This design was run with modified .lib files in place of the original ASAP7 PDK's. Gate delays, capacitances and power were changed (see the excerpt below), so these are not the results of the original ASAP7. The PDK's .lef, .gds and wire RC files are unchanged.

$ cat src/rtl/cpu_pkg.sv
// Shared RV32I definitions: opcodes, inst_class bit positions and the decoded
// instruction record passed from the decoder into the instruction queue.
package cpu_pkg;

    localparam int PC_MAX_W = 64;
    localparam int CLASS_W  = 11;
    localparam int MOD_W    = 10;

    localparam logic [6:0] OPC_LUI      = 7'b0110111;
    localparam logic [6:0] OPC_AUIPC    = 7'b0010111;
    localparam logic [6:0] OPC_JAL      = 7'b1101111;
    localparam logic [6:0] OPC_JALR     = 7'b1100111;
    localparam logic [6:0] OPC_BRANCH   = 7'b1100011;
    localparam logic [6:0] OPC_LOAD     = 7'b0000011;
    localparam logic [6:0] OPC_STORE    = 7'b0100011;
    localparam logic [6:0] OPC_OP_IMM   = 7'b0010011;
    localparam logic [6:0] OPC_OP       = 7'b0110011;
    localparam logic [6:0] OPC_MISC_MEM = 7'b0001111;
    localparam logic [6:0] OPC_SYSTEM   = 7'b1110011;

    localparam int CLS_LUI      = 0;
    localparam int CLS_AUIPC    = 1;
    localparam int CLS_JAL      = 2;
    localparam int CLS_JALR     = 3;
    localparam int CLS_BRANCH   = 4;
    localparam int CLS_LOAD     = 5;
    localparam int CLS_STORE    = 6;
    localparam int CLS_OP_IMM   = 7;
    localparam int CLS_OP       = 8;
    localparam int CLS_MISC_MEM = 9;
    localparam int CLS_SYSTEM   = 10;

    // pc is sized for the widest supported PC; narrower users zero-extend it.
    typedef struct packed {
        logic [PC_MAX_W-1:0] pc;
        logic [4:0]          rd;
        logic [4:0]          rs1;
        logic [4:0]          rs2;
        logic [MOD_W-1:0]    mod;
        logic signed [31:0]  imm;
        logic [CLASS_W-1:0]  cls;
        logic                illegal;
    } inst_rec_t;

endpackage

$ cat src/rtl/cpu_inst_decoder.sv
// Combinational RV32I decoder: raw instruction word plus PC to a decoded record.
module cpu_inst_decoder
    import cpu_pkg::*;
#(
    parameter int PC_W          = 32,
    parameter bit CHECK_ILLEGAL = 1'b1
) (
    input  logic [31:0]   inst,
    input  logic [PC_W-1:0] pc,
    output inst_rec_t     rec
);

    function automatic logic signed [31:0] imm_u(input logic [31:0] w);
        return {w[31:12], 12'b0};
    endfunction

    function automatic logic signed [31:0] imm_i(input logic [31:0] w);
        return {{20{w[31]}}, w[31:20]};
    endfunction

    function automatic logic signed [31:0] imm_s(input logic [31:0] w);
        return {{20{w[31]}}, w[31:25], w[11:7]};
    endfunction

    function automatic logic signed [31:0] imm_b(input logic [31:0] w);
        return {{19{w[31]}}, w[31], w[7], w[30:25], w[11:8], 1'b0};
    endfunction

    function automatic logic signed [31:0] imm_j(input logic [31:0] w);
        return {{11{w[31]}}, w[31], w[19:12], w[20], w[30:21], 1'b0};
    endfunction

    logic [6:0] opcode;
    logic [2:0] funct3;
    logic [6:0] funct7;

    assign opcode = inst[6:0];
    assign funct3 = inst[14:12];
    assign funct7 = inst[31:25];

    always_comb begin
        rec          = '0;
        rec.pc       = PC_MAX_W'(pc);
        rec.rd       = inst[11:7];
        rec.rs1      = inst[19:15];
        rec.rs2      = inst[24:20];
        rec.mod[2:0] = funct3;
        case (opcode)
            OPC_LUI: begin
                rec.cls[CLS_LUI] = 1'b1;
                rec.imm          = imm_u(inst);
            end
            OPC_AUIPC: begin
                rec.cls[CLS_AUIPC] = 1'b1;
                rec.imm            = imm_u(inst);
            end
            OPC_JAL: begin
                rec.cls[CLS_JAL] = 1'b1;
                rec.imm          = imm_j(inst);
            end
            OPC_JALR: begin
                rec.cls[CLS_JALR] = 1'b1;
                rec.imm           = imm_i(inst);
            end
            OPC_BRANCH: begin
                rec.cls[CLS_BRANCH] = 1'b1;
                rec.imm             = imm_b(inst);
            end
            OPC_LOAD: begin
                rec.cls[CLS_LOAD] = 1'b1;
                rec.imm           = imm_i(inst);
            end
            OPC_STORE: begin
                rec.cls[CLS_STORE] = 1'b1;
                rec.imm            = imm_s(inst);
            end
            OPC_OP_IMM: begin
                rec.cls[CLS_OP_IMM] = 1'b1;
                rec.imm             = imm_i(inst);
                // Only the shifts carry a funct7 (arith/logical select).
                if (funct3 == 3'b001 || funct3 == 3'b101)
                    rec.mod[9:3] = funct7;
            end
            OPC_OP: begin
                rec.cls[CLS_OP] = 1'b1;
                rec.mod[9:3]    = funct7;
            end
            OPC_MISC_MEM: rec.cls[CLS_MISC_MEM] = 1'b1;
            OPC_SYSTEM:   rec.cls[CLS_SYSTEM]   = 1'b1;
            default:      rec.illegal           = CHECK_ILLEGAL;
        endcase
    end

endmodule

$ cat src/rtl/cpu_inst_queue.sv
// DEPTH-entry instruction FIFO between fetch and execute; words are decoded on
// enqueue and the head record is presented on a valid/ready interface.
module cpu_inst_queue
    import cpu_pkg::*;
#(
    parameter int DEPTH         = 4,
    parameter int PC_W          = 32,
    parameter bit CHECK_ILLEGAL = 1'b1
) (
    input  logic                     clk,
    input  logic                     rst_n,
    input  logic                     in_valid,
    output logic                     in_ready,
    input  logic [31:0]              in_inst,
    input  logic [PC_W-1:0]          in_pc,
    input  logic                     flush,
    output logic                     out_valid,
    input  logic                     out_ready,
    output logic [PC_W-1:0]          out_pc,
    output logic [4:0]               rd,
    output logic [4:0]               rs1,
    output logic [4:0]               rs2,
    output logic [9:0]               mod,
    output logic [31:0]              imm,
    output logic [10:0]              inst_class,
    output logic                     illegal,
    output logic [$clog2(DEPTH):0]   count
);

    localparam int PTR_W = $clog2(DEPTH);
    localparam int CNT_W = PTR_W + 1;

    inst_rec_t        dec_rec;
    inst_rec_t        mem [DEPTH];
    inst_rec_t        head;
    logic [PTR_W-1:0] wr_ptr;
    logic [PTR_W-1:0] rd_ptr;
    logic             push;
    logic             pop;

    cpu_inst_decoder #(
        .PC_W          (PC_W),
        .CHECK_ILLEGAL (CHECK_ILLEGAL)
    ) u_dec (
        .inst (in_inst),
        .pc   (in_pc),
        .rec  (dec_rec)
    );

    assign out_valid = (count != '0);
    // A full queue still accepts when the head leaves in the same cycle.
    assign in_ready  = (count < CNT_W'(DEPTH)) || out_ready;
    assign push      = in_valid && in_ready && !flush;
    assign pop       = out_valid && out_ready && !flush;

    // Storage is data only; validity comes from count, so no reset needed.
    always_ff @(posedge clk) begin
        if (push)
            mem[wr_ptr] <= dec_rec;
    end

    always_ff @(posedge clk or negedge rst_n) begin
        if (!rst_n) begin
            wr_ptr <= '0;
            rd_ptr <= '0;
            count  <= '0;
        end else if (flush) begin
            wr_ptr <= '0;
            rd_ptr <= '0;
            count  <= '0;
        end else begin
            if (push)
                wr_ptr <= wr_ptr + PTR_W'(1);
            if (pop)
                rd_ptr <= rd_ptr + PTR_W'(1);
            case ({push, pop})
                2'b10:   count <= count + CNT_W'(1);
                2'b01:   count <= count - CNT_W'(1);
                default: count <= count;
            endcase
        end
    end

    // Empty queue shows all-zero fields rather than a stale entry.
    always_comb begin
        head = '0;
        if (out_valid)
            head = mem[rd_ptr];
    end

    assign out_pc     = head.pc[PC_W-1:0];
    assign rd         = head.rd;
    assign rs1        = head.rs1;
    assign rs2        = head.rs2;
    assign mod        = head.mod;
    assign imm        = head.imm;
    assign inst_class = head.cls;
    assign illegal    = head.illegal;

endmodule

$ cat config.mk
export PLATFORM = asap7
export DESIGN_NAME = cpu_inst_queue
export DESIGN_NICKNAME = d
export VERILOG_FILES = /design/src/rtl/cpu_pkg.sv /design/src/rtl/cpu_inst_decoder.sv /design/src/rtl/cpu_inst_queue.sv
export SDC_FILE = /design/constraint.sdc
export NUM_CORES = 1
export LEC_CHECK = 0
export BC_NLDM_LIB_FILES = /design/modified/asap7sc7p5t_AO_RVT_FF_nldm_211120.lib /design/modified/asap7sc7p5t_INVBUF_RVT_FF_nldm_220122.lib /design/modified/asap7sc7p5t_OA_RVT_FF_nldm_211120.lib /design/modified/asap7sc7p5t_SIMPLE_RVT_FF_nldm_211120.lib /design/modified/asap7sc7p5t_SEQ_RVT_FF_nldm_220123.lib
export CAP_MARGIN = 10
export CORE_ASPECT_RATIO = 1.1
export CORE_UTILIZATION = 51
export CORNER = BC
export DETAILED_ROUTE_END_ITERATION = 6
export DONT_BUFFER_PORTS = 1
export PLACE_DENSITY = 0.76
export REMOVE_ABC_BUFFERS = 1
export SYNTH_ARGS = -nofsm -noshare
export SYNTH_HDL_FRONTEND = slang
export SYNTH_HIERARCHICAL = 1
export SYNTH_MINIMUM_KEEP_SIZE = 0
export SYNTH_SLANG_ARGS = --single-unit
$ cat constraint.sdc
# times in ps, capacitances in fF
create_clock -name clk -period 145 [get_ports clk]
set_input_delay 7.25 -clock clk [delete_from_list [all_inputs] [get_ports clk]]
set_output_delay 7.25 -clock clk [all_outputs]
set_load 5 [all_outputs]
$ cat asap7_excerpts/config.mk
# Some lines of asap7/config.mk
# The design's config.mk overrides what is set with ?=.
export DONT_USE_CELLS          = *x1p*_ASAP7* *xp*_ASAP7*
export DONT_USE_CELLS          += SDF* ICG*
export IO_PLACER_H             ?= M4
export IO_PLACER_V             ?= M5
export MIN_ROUTING_LAYER       ?= M2
export MIN_CLK_ROUTING_LAYER   ?= M4
export MAX_ROUTING_LAYER       ?= M7
$ cat asap7_excerpts/tech.lef
# Some lines of asap7/lef/asap7_tech_1x_201209.lef
LAYER M1
  TYPE ROUTING ;
  DIRECTION VERTICAL ;
  PITCH 0.036 ;
  WIDTH 0.018 ;
END M1
LAYER M2
  TYPE ROUTING ;
  DIRECTION HORIZONTAL ;
  WIDTH 0.018 ;
  PITCH 0.045 0.036 ;
END M2
LAYER M3
  TYPE ROUTING ;
  DIRECTION VERTICAL ;
  PITCH 0.036 ;
  WIDTH 0.018 ;
END M3
LAYER M4
  TYPE ROUTING ;
  DIRECTION HORIZONTAL ;
  PITCH 0.048 ;
  WIDTH 0.024 ;
END M4
LAYER M5
  TYPE ROUTING ;
  DIRECTION VERTICAL ;
  PITCH 0.048 ;
  WIDTH 0.024 ;
END M5
LAYER M6
  TYPE ROUTING ;
  DIRECTION HORIZONTAL ;
  PITCH 0.064 ;
  WIDTH 0.032 ;
END M6
LAYER M7
  TYPE ROUTING ;
  DIRECTION VERTICAL ;
  PITCH 0.064 ;
  WIDTH 0.032 ;
  TYPE ROUTING ;
  DIRECTION VERTICAL ;
END M7
# Some lines of asap7/lef/asap7sc7p5t_28_R_1x_220121a.lef
SITE asap7sc7p5t
  CLASS CORE ;
  SIZE 0.054 BY 0.270 ;
END asap7sc7p5t
$ cat asap7_excerpts/setRC.tcl
# Some lines of asap7/setRC.tcl
# Resistance in kohm and capacitance in fF, per um of wire. Final timing uses extracted values instead.
set_layer_rc -layer M2 -resistance 4.62311E-02 -capacitance 1.84542E-01
set_layer_rc -layer M3 -resistance 3.63251E-02 -capacitance 1.53955E-01
set_layer_rc -layer M4 -resistance 2.03083E-02 -capacitance 1.89434E-01
set_layer_rc -layer M5 -resistance 1.93005E-02 -capacitance 1.71593E-01
set_layer_rc -layer M6 -resistance 1.18619E-02 -capacitance 1.76146E-01
set_layer_rc -layer M7 -resistance 1.25311E-02 -capacitance 1.47030E-01
set_wire_rc -signal -resistance 3.23151E-02 -capacitance 1.73323E-01
set_wire_rc -clock -resistance 5.13971E-02 -capacitance 1.44549E-01
$ cat asap7_excerpts/modified/cells.lib
/* modified .lib: these are not the original PDK's values */
/* An excerpt, not the whole library; the values are the modified ones that the flow read. Cells:
   for some kinds of gate, the type with the most total area after synthesis (run 1). It also covers
   part of the worst setup path after synthesis (run 1). Delay tables are given for some arcs of
   that path, cut to the rows and columns near its slews and loads. Of an arc's conditions, only
   those that set its delay on the path are kept. The other tables are samples, cut to their first
   index points. All files have the units and conditions of the first. Everything else is left out.
   */
/* /design/modified/asap7sc7p5t_AO_RVT_FF_nldm_211120.lib (modified) */
library (asap7sc7p5t_AO_RVT_FF_nldm_211120) {
  delay_model : table_lookup;
  capacitive_load_unit (1,ff);
  leakage_power_unit : "1pW";
  time_unit : "1ps";
  voltage_unit : "1V";
  nom_voltage : 0.77;
  lu_table_template (delay_template_7x7_x1) {
    variable_1 : input_net_transition;
    variable_2 : total_output_net_capacitance;
  }
  power_lut_template (power_template_7x7_x1) {
    variable_1 : input_transition_time;
    variable_2 : total_output_net_capacitance;
  }
  cell (AO21x1_ASAP7_75t_R) {
    area : 0.08748;
    leakage_power () {
      value : 86.1159;
    }
    pin (Y) {
      direction : output;
      function : "(A1 * A2) + (B)";
      timing () {
        related_pin : "A1";
        timing_sense : positive_unate;
        timing_type : combinational;
        cell_rise (delay_template_7x7_x1) {
          index_1 ("5, 10");
          index_2 ("0.72, 1.44");
          values ( \
            "6.27581, 7.43356", \
            "6.72267, 7.88231" \
          );
        }
      }
      internal_power () {
        related_pin : "B";
        when : "(!A1 * !A2)";
        rise_power (power_template_7x7_x1) {
          index_1 ("5, 10");
          index_2 ("0.72, 1.44");
          values ( \
            "0.113352, 0.118685", \
            "0.10791, 0.112298" \
          );
        }
      }
    }
    pin (A1) {
      direction : input;
      capacitance : 0.496006;
    }
    pin (A2) {
      direction : input;
      capacitance : 0.507338;
    }
    pin (B) {
      direction : input;
      capacitance : 0.50757;
    }
  }
}
/* /design/modified/asap7sc7p5t_INVBUF_RVT_FF_nldm_220122.lib (modified) */
library (asap7sc7p5t_INVBUF_RVT_FF_nldm_211120) {
  lu_table_template (delay_template_7x7_x1) {
    variable_1 : input_net_transition;
    variable_2 : total_output_net_capacitance;
  }
  cell (BUFx2_ASAP7_75t_R) {
    area : 0.0729;
    leakage_power () {
      value : 59.1454;
    }
    pin (Y) {
      direction : output;
      function : "A";
      timing () {
        related_pin : "A";
        timing_sense : positive_unate;
        timing_type : combinational;
        cell_rise (delay_template_7x7_x1) {
          index_1 ("10, 20, 40");
          index_2 ("1.44, 2.88, 5.76");
          values ( \
            "12.3625, 14.3464, 17.8755", \
            "14.7126, 16.6842, 20.2043", \
            "17.9032, 19.9382, 23.47" \
          );
        }
      }
    }
    pin (A) {
      direction : input;
      capacitance : 0.467404;
    }
  }
  cell (INVx1_ASAP7_75t_R) {
    area : 0.04374;
    leakage_power () {
      value : 32.9424;
    }
    pin (Y) {
      direction : output;
      function : "!A";
      timing () {
        related_pin : "A";
        timing_sense : negative_unate;
        timing_type : combinational;
        cell_fall (delay_template_7x7_x1) {
          index_1 ("20, 40");
          index_2 ("0.72, 1.44");
          values ( \
            "3.94394, 5.38491", \
            "4.95604, 6.89885" \
          );
        }
      }
    }
    pin (A) {
      direction : input;
      capacitance : 0.512787;
    }
  }
}
/* /design/modified/asap7sc7p5t_OA_RVT_FF_nldm_211120.lib (modified) */
library (asap7sc7p5t_OA_RVT_FF_nldm_211120) {
  lu_table_template (delay_template_7x7_x1) {
    variable_1 : input_net_transition;
    variable_2 : total_output_net_capacitance;
  }
  cell (OA211x2_ASAP7_75t_R) {
    area : 0.11664;
    leakage_power () {
      value : 60.4285;
    }
    pin (Y) {
      direction : output;
      function : "(A1 * B * C) + (A2 * B * C)";
      timing () {
        related_pin : "A1";
        timing_sense : positive_unate;
        timing_type : combinational;
        cell_rise (delay_template_7x7_x1) {
          index_1 ("5, 10, 20");
          index_2 ("1.44, 2.88");
          values ( \
            "14.7128, 16.9051", \
            "15.7918, 17.9113", \
            "17.8692, 20.0401" \
          );
        }
      }
    }
    pin (A1) {
      direction : input;
      capacitance : 0.487049;
    }
    pin (A2) {
      direction : input;
      capacitance : 0.513377;
    }
    pin (B) {
      direction : input;
      capacitance : 0.393315;
    }
    pin (C) {
      direction : input;
      capacitance : 0.402535;
    }
  }
}
/* /design/modified/asap7sc7p5t_SIMPLE_RVT_FF_nldm_211120.lib (modified) */
library (asap7sc7p5t_SIMPLE_RVT_FF_nldm_250407) {
  lu_table_template (delay_template_7x7) {
    variable_1 : input_net_transition;
    variable_2 : total_output_net_capacitance;
  }
  power_lut_template (power_template_7x7) {
    variable_1 : input_transition_time;
    variable_2 : total_output_net_capacitance;
  }
  cell (AND2x2_ASAP7_75t_R) {
    area : 0.08748;
    cell_leakage_power : 84.0783;
    leakage_power () {
      value : 84.0783;
    }
    pin (Y) {
      direction : output;
      function : "(A * B)";
    }
    pin (A) {
      direction : input;
      capacitance : 0.475043;
    }
    pin (B) {
      direction : input;
      capacitance : 0.484689;
    }
  }
  cell (AND3x1_ASAP7_75t_R) {
    area : 0.08748;
    pin (Y) {
      direction : output;
      function : "(A * B * C)";
      timing () {
        related_pin : "C";
        timing_sense : positive_unate;
        timing_type : combinational;
        cell_fall (delay_template_7x7) {
          index_1 ("10, 20, 40, 80");
          index_2 ("0.72, 1.44, 2.88, 5.76");
          values ( \
            "6.94443, 7.97846, 9.8536, 13.4411", \
            "8.46654, 9.51769, 11.4095, 14.9988", \
            "10.6048, 11.694, 13.6174, 17.2438", \
            "13.5299, 14.6868, 16.6541, 20.2869" \
          );
        }
      }
    }
    pin (A) {
      direction : input;
      capacitance : 0.54879;
    }
    pin (B) {
      direction : input;
      capacitance : 0.514455;
    }
    pin (C) {
      direction : input;
      capacitance : 0.54215;
    }
  }
  cell (FAx1_ASAP7_75t_R) {
    area : 0.20412;
    cell_leakage_power : 155.61;
    leakage_power () {
      value : 155.61;
    }
    pin (CON) {
      direction : output;
      function : "(!A * !B) + (!A * !CI) + (!B * !CI)";
      timing () {
        related_pin : "CI";
        timing_sense : negative_unate;
        timing_type : combinational;
        when : "(!A * B)";
        cell_rise (delay_template_7x7) {
          index_1 ("10, 20");
          index_2 ("0.72, 1.44, 2.88");
          values ( \
            "10.7281, 13.5414, 19.0318", \
            "12.947, 15.7476, 21.2437" \
          );
        }
      }
    }
    pin (SN) {
      direction : output;
      function : "(A * B * !CI) + (A * !B * CI) + (!A * B * CI) + (!A * !B * !CI)";
    }
    pin (A) {
      direction : input;
      capacitance : 1.87982;
    }
    pin (B) {
      direction : input;
      capacitance : 2.06262;
    }
    pin (CI) {
      direction : input;
      capacitance : 1.51919;
    }
  }
  cell (NAND2x1_ASAP7_75t_R) {
    area : 0.08748;
    cell_leakage_power : 45.2741;
    leakage_power () {
      value : 45.2741;
    }
    pin (Y) {
      direction : output;
      function : "(!A) + (!B)";
      timing () {
        related_pin : "B";
        timing_sense : negative_unate;
        timing_type : combinational;
        cell_fall (delay_template_7x7) {
          index_1 ("5, 10, 20, 40");
          index_2 ("0.72, 1.44");
          values ( \
            "3.45414, 4.49456", \
            "4.22593, 5.47186", \
            "5.118, 6.7719", \
            "6.12942, 8.34897" \
          );
        }
      }
    }
    pin (A) {
      direction : input;
      capacitance : 0.701337;
    }
    pin (B) {
      direction : input;
      capacitance : 0.702357;
    }
  }
  cell (NOR2x1_ASAP7_75t_R) {
    area : 0.08748;
    cell_leakage_power : 44.9554;
    leakage_power () {
      value : 44.9554;
    }
    pin (Y) {
      direction : output;
      function : "(!A * !B)";
      timing () {
        related_pin : "A";
        timing_sense : negative_unate;
        timing_type : combinational;
        cell_rise (delay_template_7x7) {
          index_1 ("5, 10");
          index_2 ("0.72, 1.44");
          values ( \
            "4.73646, 6.05516", \
            "5.58723, 6.94802" \
          );
        }
      }
      internal_power () {
        related_pin : "B";
        rise_power (power_template_7x7) {
          index_1 ("5, 10");
          index_2 ("0.72, 1.44, 2.88");
          values ( \
            "0.728471, 0.745306, 0.758846", \
            "0.709754, 0.723715, 0.742114" \
          );
        }
      }
    }
    pin (A) {
      direction : input;
      capacitance : 0.99139;
    }
    pin (B) {
      direction : input;
      capacitance : 1.00481;
    }
  }
  cell (OR3x1_ASAP7_75t_R) {
    area : 0.08748;
    cell_leakage_power : 69.1664;
    leakage_power () {
      value : 69.1664;
    }
    pin (Y) {
      direction : output;
      function : "(A) + (B) + (C)";
      timing () {
        related_pin : "C";
        timing_sense : positive_unate;
        timing_type : combinational;
        cell_fall (delay_template_7x7) {
          index_1 ("5, 10");
          index_2 ("0.72, 1.44, 2.88, 5.76");
          values ( \
            "18.5632, 20.9763, 24.98, 31.9183", \
            "19.3945, 21.8067, 25.8094, 32.7527" \
          );
        }
      }
    }
    pin (A) {
      direction : input;
      capacitance : 0.647158;
    }
    pin (B) {
      direction : input;
      capacitance : 0.607055;
    }
    pin (C) {
      direction : input;
      capacitance : 0.639805;
    }
  }
  cell (TIEHIx1_ASAP7_75t_R) {
    area : 0.04374;
    cell_leakage_power : 0.743768;
    leakage_power () {
      value : 0.743768;
    }
    pin (H) {
      direction : output;
      function : "1";
    }
  }
  cell (XNOR2x2_ASAP7_75t_R) {
    area : 0.16038;
    cell_leakage_power : 142.016;
    leakage_power () {
      value : 142.016;
    }
    pin (Y) {
      direction : output;
      function : "(A * B) + (!A * !B)";
      timing () {
        related_pin : "A";
        timing_sense : non_unate;
        timing_type : combinational;
        cell_rise (delay_template_7x7) {
          index_1 ("5, 10");
          index_2 ("1.44, 2.88");
          values ( \
            "12.2338, 13.5716", \
            "12.9155, 14.2565" \
          );
        }
      }
    }
    pin (A) {
      direction : input;
      capacitance : 0.909082;
    }
    pin (B) {
      direction : input;
      capacitance : 0.852046;
    }
  }
}
/* /design/modified/asap7sc7p5t_SEQ_RVT_FF_nldm_220123.lib (modified) */
library (asap7sc7p5t_SEQ_RVT_FF_nldm_220123) {
  lu_table_template (delay_template_7x7) {
    variable_1 : input_net_transition;
    variable_2 : total_output_net_capacitance;
  }
  power_lut_template (passive_power_template_7x1) {
    variable_1 : input_transition_time;
  }
  cell (DFFASRHQNx1_ASAP7_75t_R) {
    area : 0.37908;
    pin (QN) {
      direction : output;
      function : "IQN";
      timing () {
        related_pin : "CLK";
        timing_sense : non_unate;
        timing_type : rising_edge;
        cell_fall (delay_template_7x7) {
          index_1 ("5, 10, 20");
          index_2 ("1.44, 2.88, 5.76, 11.52");
          values ( \
            "31.5437, 36.4701, 43.9841, 56.102", \
            "32.7428, 37.6697, 45.1814, 57.2989", \
            "34.9236, 39.8573, 47.3694, 59.4848" \
          );
        }
      }
    }
    pin (CLK) {
      direction : input;
      capacitance : 0.372332;
    }
    pin (D) {
      direction : input;
      capacitance : 0.461337;
    }
    pin (RESETN) {
      direction : input;
      capacitance : 0.594153;
    }
    pin (SETN) {
      direction : input;
      capacitance : 0.8617;
    }
    ff (IQN,IQNN) {
      clear : "!SETN";
      clocked_on : "CLK";
      next_state : "!D";
      preset : "!RESETN";
    }
  }
  cell (DFFHQNx1_ASAP7_75t_R) {
    area : 0.2916;
    leakage_power () {
      value : 110.01;
    }
    pin (QN) {
      direction : output;
      function : "IQN";
    }
    pin (CLK) {
      direction : input;
      capacitance : 0.386287;
      internal_power () {
        when : "(!D * !QN)";
        fall_power (passive_power_template_7x1) {
          index_1 ("5, 10");
          values ( \
            "0.766435, 0.760248" \
          );
        }
      }
    }
    pin (D) {
      direction : input;
      capacitance : 0.459799;
    }
    ff (IQN,IQNN) {
      clocked_on : "CLK";
      next_state : "!D";
    }
  }
}
Results with the modified .lib:
After elaboration in Yosys (flattened, before gate mapping):

Memory sizes are Yosys's and may differ from the RTL's.
Index checks and enable logic that the tools add are counted.

* memory bits (writable): 404
* input bits: 69
* word-level logic and storage cells: 62
* output and inout bits: 106
* flip-flop bits (word level): 7
* memories kept: 1

Memory list
* mem: words 4, width 101, rd ports 1, clocked after memory_dff 0, wr ports 1, RTL line cpu_inst_queue.sv:34 `inst_rec_t mem [DEPTH];`

* add/subtract/negate cells: 4
* reductions and logical operators: 14
* equal/unequal tests: 15
* order comparisons: 1
* multiplexer cells: 24

Operators with widths (number)
* one-hot mux 32 bit (5 select lines): 1
* 2-to-1 mux 101 bit: 1
* == test 7 bit, second input constant: 4
* == test 7 x 6 -> 1 bit, second input constant: 3
* == test 7 x 5 -> 1 bit, second input constant: 2
* 2-to-1 mux 1 bit: 14
* one-hot mux 7 bit (2 select lines): 1
* OR reduction 11 bit: 1
* 2-to-1 mux 2 bit: 4
* == test 7 x 2 -> 1 bit, second input constant: 1
* == test 7 x 4 -> 1 bit, second input constant: 1
* 2-to-1 mux 7 bit: 1
* one-hot mux 3 bit (2 select lines): 1
* nonzero test 3 bit: 2
* adder 2 x 1 -> 2 bit, second input constant: 2
* logical AND 1 bit: 4
* nonzero test 2 bit: 2
* adder 3 x 1 -> 3 bit, second input constant: 1
* == test 3 x 1 -> 1 bit, second input constant: 1
* == test 3 bit, second input constant: 1
* < comparator 3 bit, second input constant: 1
* 2-to-1 mux 3 bit: 1
* OR reduction 3 bit: 1
* subtractor 3 x 1 -> 3 bit, second input constant: 1
* other kinds (5): 6

Longest topological paths before layout:

Gate-level depths: netlist (run 1).

* depth in word-level cells: 7
* gate-level depth with buffers: 10
* mapped depth without buffers: 9

Modules after synthesis:

The synthesis (run 1) kept the hierarchy.

Modules (own cells, without submodules)
* cpu_inst_queue: cells each 2147, times used 1, sequential area each 120.460 µm², area each 276.685 µm²
* cpu_inst_decoder: cells each 174, times used 1, sequential area each 0.000 µm², area each 15.032 µm²

Worst setup path before layout (run 1):

No wires, ideal clock.

* path type: flip-flop to flip-flop
* start: reg count[0]
* end: reg count[2]
* data required time: 141.6 ps
* data arrival time: 156.1 ps
* library setup time: 3.4 ps
* path buffers: 1
* cell stages (with the launch flop): 11
* clock period less this slack: 159.4 ps
* setup slack: -14.4 ps
* cells stage by stage: DFFASRHQNx1 AND3x1 INVx1 BUFx2 NAND2x1 OR3x1 FAx1 INVx1 AND4x1 OR4x1 AND3x1

* word-level cells in the longest chain between the ends: 7
* elaborated cells on any way between the ends: 14
* classes of those cells: add/sub: 2; order compare: 1; eq/ne: 2; mux: 2; reduce/logical: 7

Ends and longest elaborated chain
* start: declaration: RTL line cpu_inst_queue.sv:27 `output logic [$clog2(DEPTH):0] count`
* start signal: assignment: RTL line cpu_inst_queue.sv:77 `2'b10: count <= count + CNT_W'(1);`
* start signal: assignment: RTL line cpu_inst_queue.sv:78 `2'b01: count <= count - CNT_W'(1);`
* start signal: assignment: RTL line cpu_inst_queue.sv:79 `default: count <= count;`
* < comparator 3 bit: RTL line cpu_inst_queue.sv:52 `assign in_ready = (count < CNT_W'(DEPTH)) || out_ready;`
* logical OR 1 bit: RTL line cpu_inst_queue.sv:52
* logical AND 1 bit (2 in series): RTL line cpu_inst_queue.sv:53 `assign push = in_valid && in_ready && !flush;`
* == test 2 x 1 -> 1 bit or == test 2 bit (tied branches): RTL line cpu_inst_queue.sv:76 `case ({push, pop})`
* one-hot mux 3 bit (2 select lines): RTL line cpu_inst_queue.sv:76
* 2-to-1 mux 3 bit: RTL line cpu_inst_queue.sv:67 `end else if (flush) begin`

Parallel ways exist; a longest one is shown, timed or not.
A chain may end at the register's enable or synchronous reset.

Final worst setup path (run 1):

* start: reg rd_ptr[0]
* end: out out_pc[28]

* word-level cells in the longest chain between the ends: 2

Ends and longest elaborated chain
* start: declaration: RTL line cpu_inst_queue.sv:37 `logic [PTR_W-1:0] rd_ptr;`
* start signal: assignment: RTL line cpu_inst_queue.sv:75 `rd_ptr <= rd_ptr + PTR_W'(1);`
* memory read (4 x 101 bit)
* 2-to-1 mux 101 bit: RTL line cpu_inst_queue.sv:87 `if (out_valid)`
* end: declaration: RTL line cpu_inst_queue.sv:19 `output logic [PC_W-1:0] out_pc,`

Every way passes these cells.

Cells and area after synthesis (run 1), for the excerpt's cell types:

Instances and area
* DFFHQNx1: number 404, area of all instances 117.806 µm²
* AO21x1: number 418, area of all instances 36.567 µm²
* NOR2x1: number 405, area of all instances 35.429 µm²
* OA211x2: number 202, area of all instances 23.561 µm²
* NAND2x1: number 207, area of all instances 18.108 µm²
* BUFx2: number 172, area of all instances 12.539 µm²
* INVx1: number 218, area of all instances 9.535 µm²
* DFFASRHQNx1: number 7, area of all instances 2.654 µm²
* AND2x2: number 24, area of all instances 2.100 µm²
* AND3x1: number 16, area of all instances 1.400 µm²
* OR3x1: number 5, area of all instances 0.437 µm²
* XNOR2x2: number 2, area of all instances 0.321 µm²
* FAx1: number 1, area of all instances 0.204 µm²
* TIEHIx1: number 1, area of all instances 0.044 µm²
* other types (19): number 239, area of all instances 31.012 µm²
* all cells: number 2321, area of all instances 291.717 µm²

Cell delays on the worst setup path before layout (run 1):

No wires, ideal clock.

* path type: flip-flop to flip-flop
* clock arrival at the launching flip-flop: 0.0 ps

Arc by arc
* DFFASRHQNx1: timing arc CLK to QN, edge in and out rise to fall, input slew 0.0 ps, load 4.19 fF, arc delay 38.7 ps, output arrival 38.7 ps
* AND3x1: timing arc C to Y, edge in and out fall to fall, input slew 25.8 ps, load 2.32 fF, arc delay 11.3 ps, output arrival 50.0 ps
* INVx1: timing arc A to Y, edge in and out fall to rise, input slew 7.4 ps, load 2.94 fF, arc delay 6.3 ps, output arrival 56.3 ps
* BUFx2: timing arc A to Y, edge in and out rise to rise, input slew 10.2 ps, load 5.12 fF, arc delay 17.1 ps, output arrival 73.5 ps
* NAND2x1: timing arc B to Y, edge in and out rise to fall, input slew 15.6 ps, load 1.34 fF, arc delay 6.0 ps, output arrival 79.5 ps
* OR3x1: timing arc C to Y, edge in and out fall to fall, input slew 7.7 ps, load 1.52 fF, arc delay 21.6 ps, output arrival 101.1 ps
* FAx1: timing arc CI to CON, edge in and out fall to rise, input slew 11.8 ps, load 2.18 fF, arc delay 16.8 ps, output arrival 117.9 ps
* INVx1: timing arc A to Y, edge in and out rise to fall, input slew 30.0 ps, load 0.50 fF, arc delay 3.9 ps, output arrival 121.8 ps
* AND4x1: timing arc C to Y, edge in and out fall to fall, input slew 4.8 ps, load 0.61 fF, arc delay 5.9 ps, output arrival 127.7 ps
* OR4x1: timing arc C to Y, edge in and out fall to fall, input slew 3.1 ps, load 0.51 fF, arc delay 22.4 ps, output arrival 150.1 ps
* AND3x1: timing arc B to Y, edge in and out fall to fall, input slew 8.3 ps, load 0.46 fF, arc delay 5.9 ps, output arrival 156.1 ps

* data arrival time: 156.1 ps
* data required time: 141.6 ps
* setup slack: -14.4 ps

Results with the modified .lib:
==> results of run 1 <==
[metal layers]
metal  GRT usage  vias to the layer above  routed length, µm
M1             -                     8155                  -
M2        0.2613                    11142               2409
M3        0.2238                     1186               3000
M4       0.02336                      128                660
M5       0.01718                        0                132
M6             0                        0                  0
M7             0                        -                  0
[layout make-up]
type                    instances  area, µm²  area share
clock buffers                  34      8.763     0.02651
clock inverters                 9      1.108    0.003353
inverters                     218      9.550     0.02890
multi-input cells            1426      134.6      0.4071
flip-flops and latches        411      120.5      0.3645
well taps                     184      5.365     0.01623
tie cells                       7     0.3062   0.0009264
repair buffers                559      50.39      0.1525
[flip-flops by register name (all words and copies together) (netlist names)]
name,flops
wr_ptr,2
count,3
mem,404
rd_ptr,2
[metrics by stage]
stage	setup slack, ps	std cells	total power, mW	setup TNS (ps)	util
2_1_floorplan	-474.7	2062	13.22	-77399	-
3_3_place_gp	1.764	2349	13.82	0	0.5010
3_5_place_dp	-0.09300	2349	13.90	-0.09300	0.5010
4_1_cts	-50.06	2840	17.36	-4733	0.5818
5_1_grt	-56.55	2848	17.94	-5338	0.5866
6_report	-48.65	2848	17.44	-4467	0.5866
[worst max-delay path, cell delays in order, from the launching register on]
cell	delay, ps
DFFASRHQNx1	31
BUFx6f	13
BUFx12f	12
BUFx6f	19
NAND2x1	5
OA211x2	19
OA21x2	18
[path summary, 6_finish.rpt]
| kind | startpoint | end | slack [ps] |
|---|---|---|---|
| max in group asynchronous | rst_n | wr_ptr[1] | 124 |
| setup reg to reg | count[2] | mem[0][61] | 1 |
| hold reg to reg | mem[3][5] | mem[3][5] | 32 |
| min in group asynchronous | rst_n | count[0] | 7 |
| setup / recovery | rd_ptr[0] | out_pc[28] | -49 |
| hold / removal | in_inst[7] | mem[3][64] | 4 |
[where the power goes]
part | leakage [nW] | switching, mW | total [mW] | internal (mW)
Clock | 6.62 | 1.28 | 3.02 | 1.74
Combinational | 115 | 2.54 | 6.08 | 3.54
Sequential | 45.6 | 0.995 | 8.34 | 7.34
[what timing repair did]
action,CTS,global route
pin swaps,15,23
hold endpoints to repair,418,0
resized for setup,48,42
setup endpoints to repair,110,278
cloned,5,6
setup buffers,5,3
hold buffers,438,0
[placed cells by master, fill, tap and decap left out, types with 2 or more instances in the layout]
cell	n
DFFHQNx1	404
BUFx3	37
BUFx8	5
OR4x1	2
AND2x2	24
DFFASRHQNx1	7
INVx3	4
BUFx12f	25
INVx4	2
OR3x1	5
OR2x2	2
OA21x2	106
AND3x1	15
AND5x2	5
BUFx6f	47
BUFx4f	8
AO21x2	10
AO21x1	418
AND4x2	3
BUFx16f	23
OA211x2	202
AND4x1	4
NAND2x1	207
OA31x2	2
BUFx2	442
BUFx10	2
NOR2x1	405
XNOR2x2	2
INVx1	217
AO32x1	5
TIEHIx1	7
BUFx12	2
INVx5	2
==> results, run 1 <==
- The mapped netlist covers just under 300 µm².
- The worst pin sits at a relative slew slack of 0.8408.
- TritonCTS built the clock tree.
- The remaining routing DRC violations is 0.
- Dividing the synthesized area by the synthesized cell count gives roughly 0.13 µm².
- Setup repair after global routing could not meet its margin everywhere.
- Once detailed placement completed, the half-perimeter wirelength came to ~3700 µm.
- The power density over the cells is between 50000 and 60000 mW/mm².
- The endpoint type of the worst setup path is an output pin.
- The buffer levels on the longest clock path is 3.
- Counting the fill cells in the layout gives 2607.
- The number of top-level design ports is around 180.
- The first-pass GRT wire length is approximately 9600 µm.
- Counting instances, the worst hold path has a depth of 6.
- In the final design database the tool counted 2717 nets.
- The tightest min-delay check is of the input pin to flip-flop type.
- The initial DRC count is between 400 and 500.
- The number of warning messages in the yosys log is 33.
- The endpoint arrival time on the critical path is around 190 ps.
- After detailed placement, the total cell area comes to roughly 280 µm².
- The initial core utilization is 0.5137.
- The number of antenna diodes in the final layout is 0.
- The number of optimization iterations in the first detailed-route pass is 4.
- Of all nets on the critical path, the largest fanout is 22.
- In this run the static leakage power is about 170 nW.
- The number of cells on the worst reg-to-reg path is 6.
- The overall die height is ~27 µm.
- Between clock sinks in the finished design, the worst skew comes to between 4 and 5 ps.
- The final routed wirelength across all metal layers is between 6000 and 7000 µm.
- The max-cap violation count is 0.
- The final critical delay including setup and external delays is 193.7 ps.
- Once detail routing completed, the nets flagged for antenna violations numbered 0.
- The tree is rooted in a BUFx8.
- The final reports fail on negative setup slack.
- The region available for standard cell placement spans around 560 µm².
- The share of the cycle needed by the critical path after routing is 1.336.
- The initialized floorplan defines between 90 and 100 standard-cell rows.
- The floorplan die area is 666.8 µm².
- The number of global-route vias before repair is approximately 19000.
- The critical path class is flip-flop to output pin.
- The pin count of the biggest net entering global routing is 45.
- In this run the number of H-tree levels came out at 1.
- Synthesis produced a netlist whose cell count is roughly 2300.
- During placement, the flow inserted port buffers numbering 0.
- The maximum operating frequency is just over 5000 MHz.
- The layout-stage area growth over the synthesis result is 14.21%.
- The final critical-path setup slack is -48.65 ps.
- Routability-driven placement finished with a final weighted congestion of about 0.56.
- The clock slew at the register clock pins of the worst setup and hold paths is 12 ps.
- The setup violation total in the final timing report is around 100.
- The count of pins over their slew limit is 0.
- The element type at the critical path start is a flip-flop.
- The number of vias in the routed layout is just over 20000.
- The worst supply voltage drop on vdd is between 10 and 15 mV.
- For the pin with the worst max-slew slack, the measured transition is approximately 51 ps.
- The cell area after layout is 330.5 µm².
- In the global route stage, overall resource usage came out at 0.1082.
- In the routed layout, each cell is associated on average with a via count of 7.237.
- The endpoint required time on the critical path is 138 ps.
- In the final layout, the share of cells above drive strength 1 is 0.3615.
- For this run the aggregate overflow at the end of global routing stands at 0.
- On the final layout, the worst hold slack is about 4 ps.
- After detailed routing, the average wire length per cell comes to approximately 2.2 µm.
- The die span in x is about 25 µm.
- At the later pin of the worst-skew pair, clock insertion delay measures between 50 and 60 ps.
- The clock net sink count is just over 400.
- The run finished, with violations left.
- The TritonCTS buffer count is 24.
- The final-report hold violation count is 0.
No activity file was read; power rests on OpenSTA's default activity.
==> run 2: changes to the inputs <==
PLACE_DENSITY = 0.74   (was 0.76)
SKIP_CTS_REPAIR_TIMING = 1   (was unset)
clock period = 250 ps   (was 145 ps; I/O delays follow)
Results with the modified .lib:
==> run 2 against run 1 <==
The flow now finishes without violations; first-iteration DRC count is 27% higher; register-to-register slack gained 44 ps; worst hold slack lost 3.2 ps; critical path type unchanged; sequential share of layout area rose by 1.3 points.
==> results, run 2 (synthesis gave the netlist of run 1 again) <==
- The root buffer selected by CTS is BUFx8 (unchanged).
- The clock net sink count came to 411 (unchanged).
- The clock skew was 6.805 ps (was 4.998 ps).
- The max-cap violation count is 0 (unchanged).
- The initial core utilization was 0.5137 (unchanged).
- The floorplan die area is 666.8 µm² (unchanged).
- Worst path cell trace: INVx1 > BUFx6f > OA211x2 > OA21x2 (was BUFx6f > BUFx12f > BUFx6f > NAND2x1 > OA211x2 > OA21x2).
- The initial DRC count is 527 (was 416).
- The clock slew at the register clock pins of the worst setup and hold paths is 14 ps (was 12 ps).
- The count of pins over their slew limit was 0 (unchanged).
- The count of buffer and inverter cells on the critical path was 2 (was 3).
- The final routed wirelength across all metal layers came to 5943 µm (was 6202 µm).
- The M2 wire length is 2273 µm (was 2409 µm).
- The gate family responsible for the most delay along the worst path is compound AO/OA/AOI/OAI gates (was buffers and inverters).
- The register with the highest flop count is mem (unchanged).
- The maximum operating frequency is 4255 MHz.
- The pin count of the biggest net entering global routing came to 105 (was 45).
- The area after detailed placement is 276.6 µm² (was 282.2 µm²).
- RSZ-0062 raised after global routing: no (was yes).
- The most common cell after layout, fill and taps aside is BUFx2 (unchanged).
- The power density over the cells was 31580 mW/mm² (was 52770 mW/mm²).
- Subtracting the final worst setup slack from the clock period gives about 230 ps.
- The number of cell rows is 92 (unchanged).
- The first-pass GRT wire length is 8517 µm (was 9618 µm).
- The worst supply voltage drop on vdd was 7.785 mV (was 13.94 mV).
- The leakage dissipation is 155.2 nW (was 167.6 nW).
- The overall die height was 26.98 µm (unchanged).
- The measured slew at the worst slew-check pin is 146.1 ps (was 50.94 ps).
- The setup violation total in the final timing report is 0 (was 102).
- The endpoint required time on the critical path is 238 ps (was 138 ps).
- The final total negative setup slack was 0 ps (was -4467 ps).
- The total routing resource utilization after global routing was 0.09644 (was 0.1082).
- The path class of the lowest-slack min-delay path is input pin to flip-flop (unchanged).
- The largest incremental delay on the critical path is 40 ps (was 31 ps).
- The overall power after layout is 10.08 mW (was 17.44 mW).
- The half-perimeter wire length after placement is 3442 µm (was 3721 µm).
- The layout cell share with drive strength beyond 1 is 0.3488 (was 0.3615).
- The cell area after layout is 319.3 µm² (was 330.5 µm²).
- The number of nets in the finished design is 2670 (was 2717).
- The worst reg-to-reg setup slack came to 45 ps (was 1 ps).
- Status: completed (was finished, violations left).
- The die span in x was 24.71 µm (unchanged).
- The total placed cells including tap cells is 2303 (was 2349).
- Highest-count cells in the layout ignoring fill and taps: BUFx2 (457), AO21x1 (418), NOR2x1 (405) (was BUFx2 (442), AO21x1 (418), NOR2x1 (405)).
- Registers with the most flip-flops: mem: 404 flops, count: 3 flops (unchanged).
- The flip-flop count of the largest register, all copies and words added came to 404 (unchanged).
- The number of top-level design ports is 175 (unchanged).
- The buffer levels on the longest clock path was 3 (unchanged).
- The worst max-slew margin expressed relative to the limit is 0.5433 (was 0.8408).
- The M3 layer wire length in the routed design came to 2973 µm (was 3000 µm).
- The layout-stage area growth over the synthesis result was 10.32% (was 14.21%).
- The critical path class is flip-flop to output pin (unchanged).
- The element type at the critical path start is a flip-flop (unchanged).
- The endpoint type of the worst setup path is an output pin (unchanged).
- The critical-path maximum fanout was 49 (was 22).
- The level count of the clock H-tree is 1 (unchanged).
- The via density per instance is 7.131 (was 7.237).
- The share of the cycle needed by the critical path after routing is 0.9400.
- The TritonCTS buffer count is 23 (was 24).
- The per-cell routed wire length is 2.123 µm (was 2.178 µm).
- The final antenna diode count came to 0 (unchanged).
- The number of optimization iterations in the first detailed-route pass was 5 (was 4).
- The remaining routing DRC violations is 0 (unchanged).
- The remaining antenna violation count after routing is 0 (unchanged).
- The core region area is 563.4 µm² (unchanged).
- The quantity of I/O buffers inserted on ports is 0 (unchanged).
- The number of vias in the routed layout came to 19961 (was 20611).
- The clock tree from TritonCTS is built (unchanged).
- The standard cell with the maximum stage delay on the critical path is DFFASRHQNx1 (unchanged).
- The routed length on M4 came to 591 µm (was 660 µm).
- The number of global-route vias before repair is 16324 (was 18827).
- The overall overflow remaining after global route was 0 (unchanged).
- The final-report hold violation count came to 0 (unchanged).
- The placer's final routability congestion estimate is 0.5488 (was 0.5563).
- The number of standard cells in the layout, taps in and fillers out was 2799 (was 2848).
- The clock latency reported for the late side of the worst-skew pair was 59 ps (was 57 ps).
- The endpoint arrival time on the critical path came to 223 ps (was 186 ps).
run 2: cell types whose count changed in the layout (fill, tap and decap cells not counted), sizes merged:
cell	change
BUF	-51
INV	+2
run 2: layer usage:
metal | GRT usage | share of wire
M2 | 0.2247 | 0.38
M3 | 0.1985 | 0.50
M4 | 0.03106 | 0.099
M5 | 0.01532 | 0.017
M6 | 0 | 0
M7 | 0 | 0
run 2: worst paths after layout:
| path | end | cells after the start | startpoint |
|---|---|---|---|
| min in group asynchronous | wr_ptr[1] | 7 | rst_n |
| hold / removal | count[2] | 5 | out_ready |
| setup reg to reg | mem[1][62] | 6 | count[2] |
| setup / recovery | rs2[3] | 4 | rd_ptr[1] |
| hold reg to reg | mem[1][5] | 2 | mem[1][5] |
| max in group asynchronous | wr_ptr[0] | 7 | rst_n |
run 2: area by class of cell:
type,instances,area [µm²]
fillers,2642,244.1
multi-input cells,1426,134.5
flip-flops and latches,411,120.5
repair buffers,513,39.69
inverters,218,9.535
clock buffers,29,8.063
well taps,184,5.365
clock inverters,11,1.385
tie cells,7,0.3062
run 2: per-stage QoR:
| stage | util | hold WS [ps] | worst slack, ps |
|---|---|---|---|
| after global routing | 0.5667 | 0.6450 | 7.406 |
| after CTS | 0.5077 | -62.50 | 20.51 |
| after global placement | 0.4909 | -0.5240 | 74.78 |
| after floorplan | - | -0.6847 | -374.9 |
| final | 0.5667 | 0.7976 | 15.00 |
| after detailed placement | 0.4909 | -0.4887 | 68.62 |
run 2: worst reg2reg max path: cells and delay by family (launching register included):
family	cells	stage delay [ps]
buf+inv	2	59
flops	1	40
compound gates	1	8
simple gates	3	89
run 2: report_power, final:
part | internal, mW | switching (mW) | leakage, nW
sequential | 4.26 | 0.584 | 45.6
combinational | 2.07 | 1.47 | 103
clock | 0.955 | 0.749 | 6.44
total | 7.28 | 2.80 | 155
==> run 3: changes to the inputs <==
CELL_PAD_IN_SITES_DETAIL_PLACEMENT = 1   (was unset)
CELL_PAD_IN_SITES_GLOBAL_PLACEMENT = 1   (was unset)
PLACE_DENSITY = 0.88   (was 0.74)
Results with the modified .lib:
==> run 3 against run 2 <==
Via count is 4.1% higher; final cell count grew 0.39%; clock power barely moved.
==> results, run 3 (synthesis gave the netlist of run 1 again) <==
- The overall die height came to 26.98 µm (unchanged).
- The number of vias in the routed layout came to 20788 (was 19961).
- The final critical delay including setup and external delays was 235.5 ps (was 235.0 ps).
- The critical-path maximum fanout is 71 (was 49).
- The register with the highest flop count is mem (unchanged).
- The endpoint with the worst hold slack is mem[1][99] (was count[2]).
- The final-report hold violation count is 0 (unchanged).
- The layout-stage area growth over the synthesis result was 10.64% (was 10.32%).
- The sequential standard cell area is 120.5 µm² (unchanged).
- The clock slew at the register clock pins of the worst setup and hold paths is 14 ps (about the same).
- The die span in x is 24.71 µm (unchanged).
- The endpoint type of the worst setup path was an output pin (unchanged).
- The flip-flop count of the largest register, all copies and words added is 404 (unchanged).
- The via density per instance is 7.398 (was 7.131).
- The layout cell share with drive strength beyond 1 was 0.3515 (was 0.3488).
- The clock tree from TritonCTS is built (unchanged).
- The total routing resource utilization after global routing is 0.1048 (was 0.09644).
- The number of nets in the finished design is 2680 (was 2670).
- Registers with the most flip-flops: mem: 404 flops, count: 3 flops (unchanged).
- The clock latency reported for the late side of the worst-skew pair is 57 ps (was 59 ps).
- The worst supply voltage drop on vdd is 8.054 mV (was 7.785 mV).
- The endpoint arrival time on the critical path is 223 ps (about the same).
- The path class of the lowest-slack min-delay path is input pin to flip-flop (unchanged).
- The quantity of I/O buffers inserted on ports came to 0 (unchanged).
- The per-cell routed wire length is 2.510 µm (was 2.123 µm).
- The area of the multi-input gates was 134.5 µm² (unchanged).
- The critical path class is flip-flop to output pin (unchanged).
- The hold path depth is 6 (was 5).
- The number of optimization iterations in the first detailed-route pass came to 6 (was 5).
- The final routed wirelength across all metal layers is 7053 µm (was 5943 µm).
- Highest-count cells in the layout ignoring fill and taps: BUFx2 (466), AO21x1 (418), NOR2x1 (405) (was BUFx2 (457), AO21x1 (418), NOR2x1 (405)).
- The initial DRC count came to 477 (was 527).
- The remaining routing DRC violations is 0 (unchanged).
- The final total negative setup slack is 0 ps (unchanged).
- The element type at the critical path start is a flip-flop (unchanged).
- The root buffer selected by CTS is BUFx8 (unchanged).
- The power density over the cells is 31980 mW/mm² (was 31580 mW/mm²).
- The start of the worst register-to-register path is count[2] (unchanged).
- The clock skew is 3.856 ps (was 6.805 ps).
- The most common cell after layout, fill and taps aside was BUFx2 (unchanged).
- The final antenna diode count is 0 (unchanged).
- The beginning of the worst hold path is in_pc[30] (was out_ready).
- The endpoint required time on the critical path is 238 ps (about the same).
- The number of top-level design ports is 175 (unchanged).
- The maximum operating frequency is 4246 MHz (was 4255 MHz).
- The worst max-slew margin expressed relative to the limit came to 0.5216 (was 0.5433).
- The measured slew at the worst slew-check pin is 153.1 ps (was 146.1 ps).
- The overall power after layout came to 10.24 mW (was 10.08 mW).
- The depth of the worst register-to-register path was 6 (unchanged).
- The clock net sink count is 411 (unchanged).
- The setup violation total in the final timing report is 0 (unchanged).
- The terminus of the critical flop-to-flop path is mem[3][100] (was mem[1][62]).
- The pin count of the biggest net entering global routing is 105 (unchanged).
- The share of the cycle needed by the critical path after routing is 0.9421 (was 0.9400).
- The filler cell count is 4041 (was 2642).
- The worst hold slack is 1.148 ps (was 0.7976 ps).
- The buffer levels on the longest clock path is 3 (unchanged).
- The number of global-route vias before repair is 17715 (was 16324).
- The TritonCTS buffer count is 23 (unchanged).
- RSZ-0062 raised after global routing: no (unchanged).
- The core region area is 563.4 µm² (unchanged).
- The leakage dissipation came to 155.4 nW (was 155.2 nW).
- Status: completed (unchanged).
- The overall overflow remaining after global route was 0 (unchanged).
- The floorplan die area is 666.8 µm² (unchanged).
- The initial core utilization is 0.5137 (unchanged).
- The count of pins over their slew limit is 0 (unchanged).
- The half-perimeter wire length after placement was 3823 µm (was 3442 µm).
- The remaining antenna violation count after routing is 0 (unchanged).
- The max-cap violation count is 0 (unchanged).
- The worst reg-to-reg setup slack is 49 ps (was 45 ps).
- The first-pass GRT wire length is 9241 µm (was 8517 µm).
- The number of cell rows came to 92 (unchanged).
- The placer's final routability congestion estimate is 0.5365 (was 0.5488).
- The level count of the clock H-tree was 1 (unchanged).
## run 3: metal layers
| layer | routed length, µm | GRT usage |
|---|---|---|
| M7 | 2 | 0 |
| M6 | 0 | 0 |
| M5 | 177 | 0.01856 |
| M4 | 596 | 0.03239 |
| M3 | 3804 | 0.2279 |
| M2 | 2471 | 0.2289 |
## run 3: how the worst max path moves through the flow
stage	endpoint	start	slack [ps]	cells after the start
floorplan	illegal	rd_ptr[0]	-375	2
global placement	mem[3][28]	count[2]	71	4
detailed placement	mem[0][44]	count[2]	74	4
CTS	inst_class[8]	rd_ptr[1]	24	3
global route	inst_class[8]	rd_ptr[1]	3	3
finish	inst_class[8]	rd_ptr[1]	14	3
## run 3: stage by stage
stage	area (µm²)	setup slack [ps]	utilization	instances
floorplan	264.8	-374.9	-	2062
global placement	276.5	71.10	0.4908	2305
detailed placement	276.5	73.73	0.4908	2305
CTS	286.4	24.01	0.5083	2346
global route	320.2	3.067	0.5683	2810
finish	320.2	14.47	0.5683	2810
## run 3: power by group
| part | internal [mW] | total (mW) | switching (mW) |
|---|---|---|---|
| combinational | 2.08 | 3.64 | 1.56 |
| sequential | 4.26 | 4.87 | 0.611 |
| clock | 0.996 | 1.73 | 0.738 |
## run 3: critical path, stage by stage, from the launching register on
cell and delay (ps):
DFFASRHQNx1 35, BUFx3 35, OA211x2 46, OA21x2 18
## run 3: layout make-up
class | count | area share
repair buffers | 523 | 0.1256
well taps | 184 | 0.01676
inverters | 218 | 0.02978
tie cells | 7 | 0.0009563
flip-flops and latches | 411 | 0.3762
clock inverters | 8 | 0.003689
clock buffers | 33 | 0.02705
multi-input cells | 1426 | 0.4199
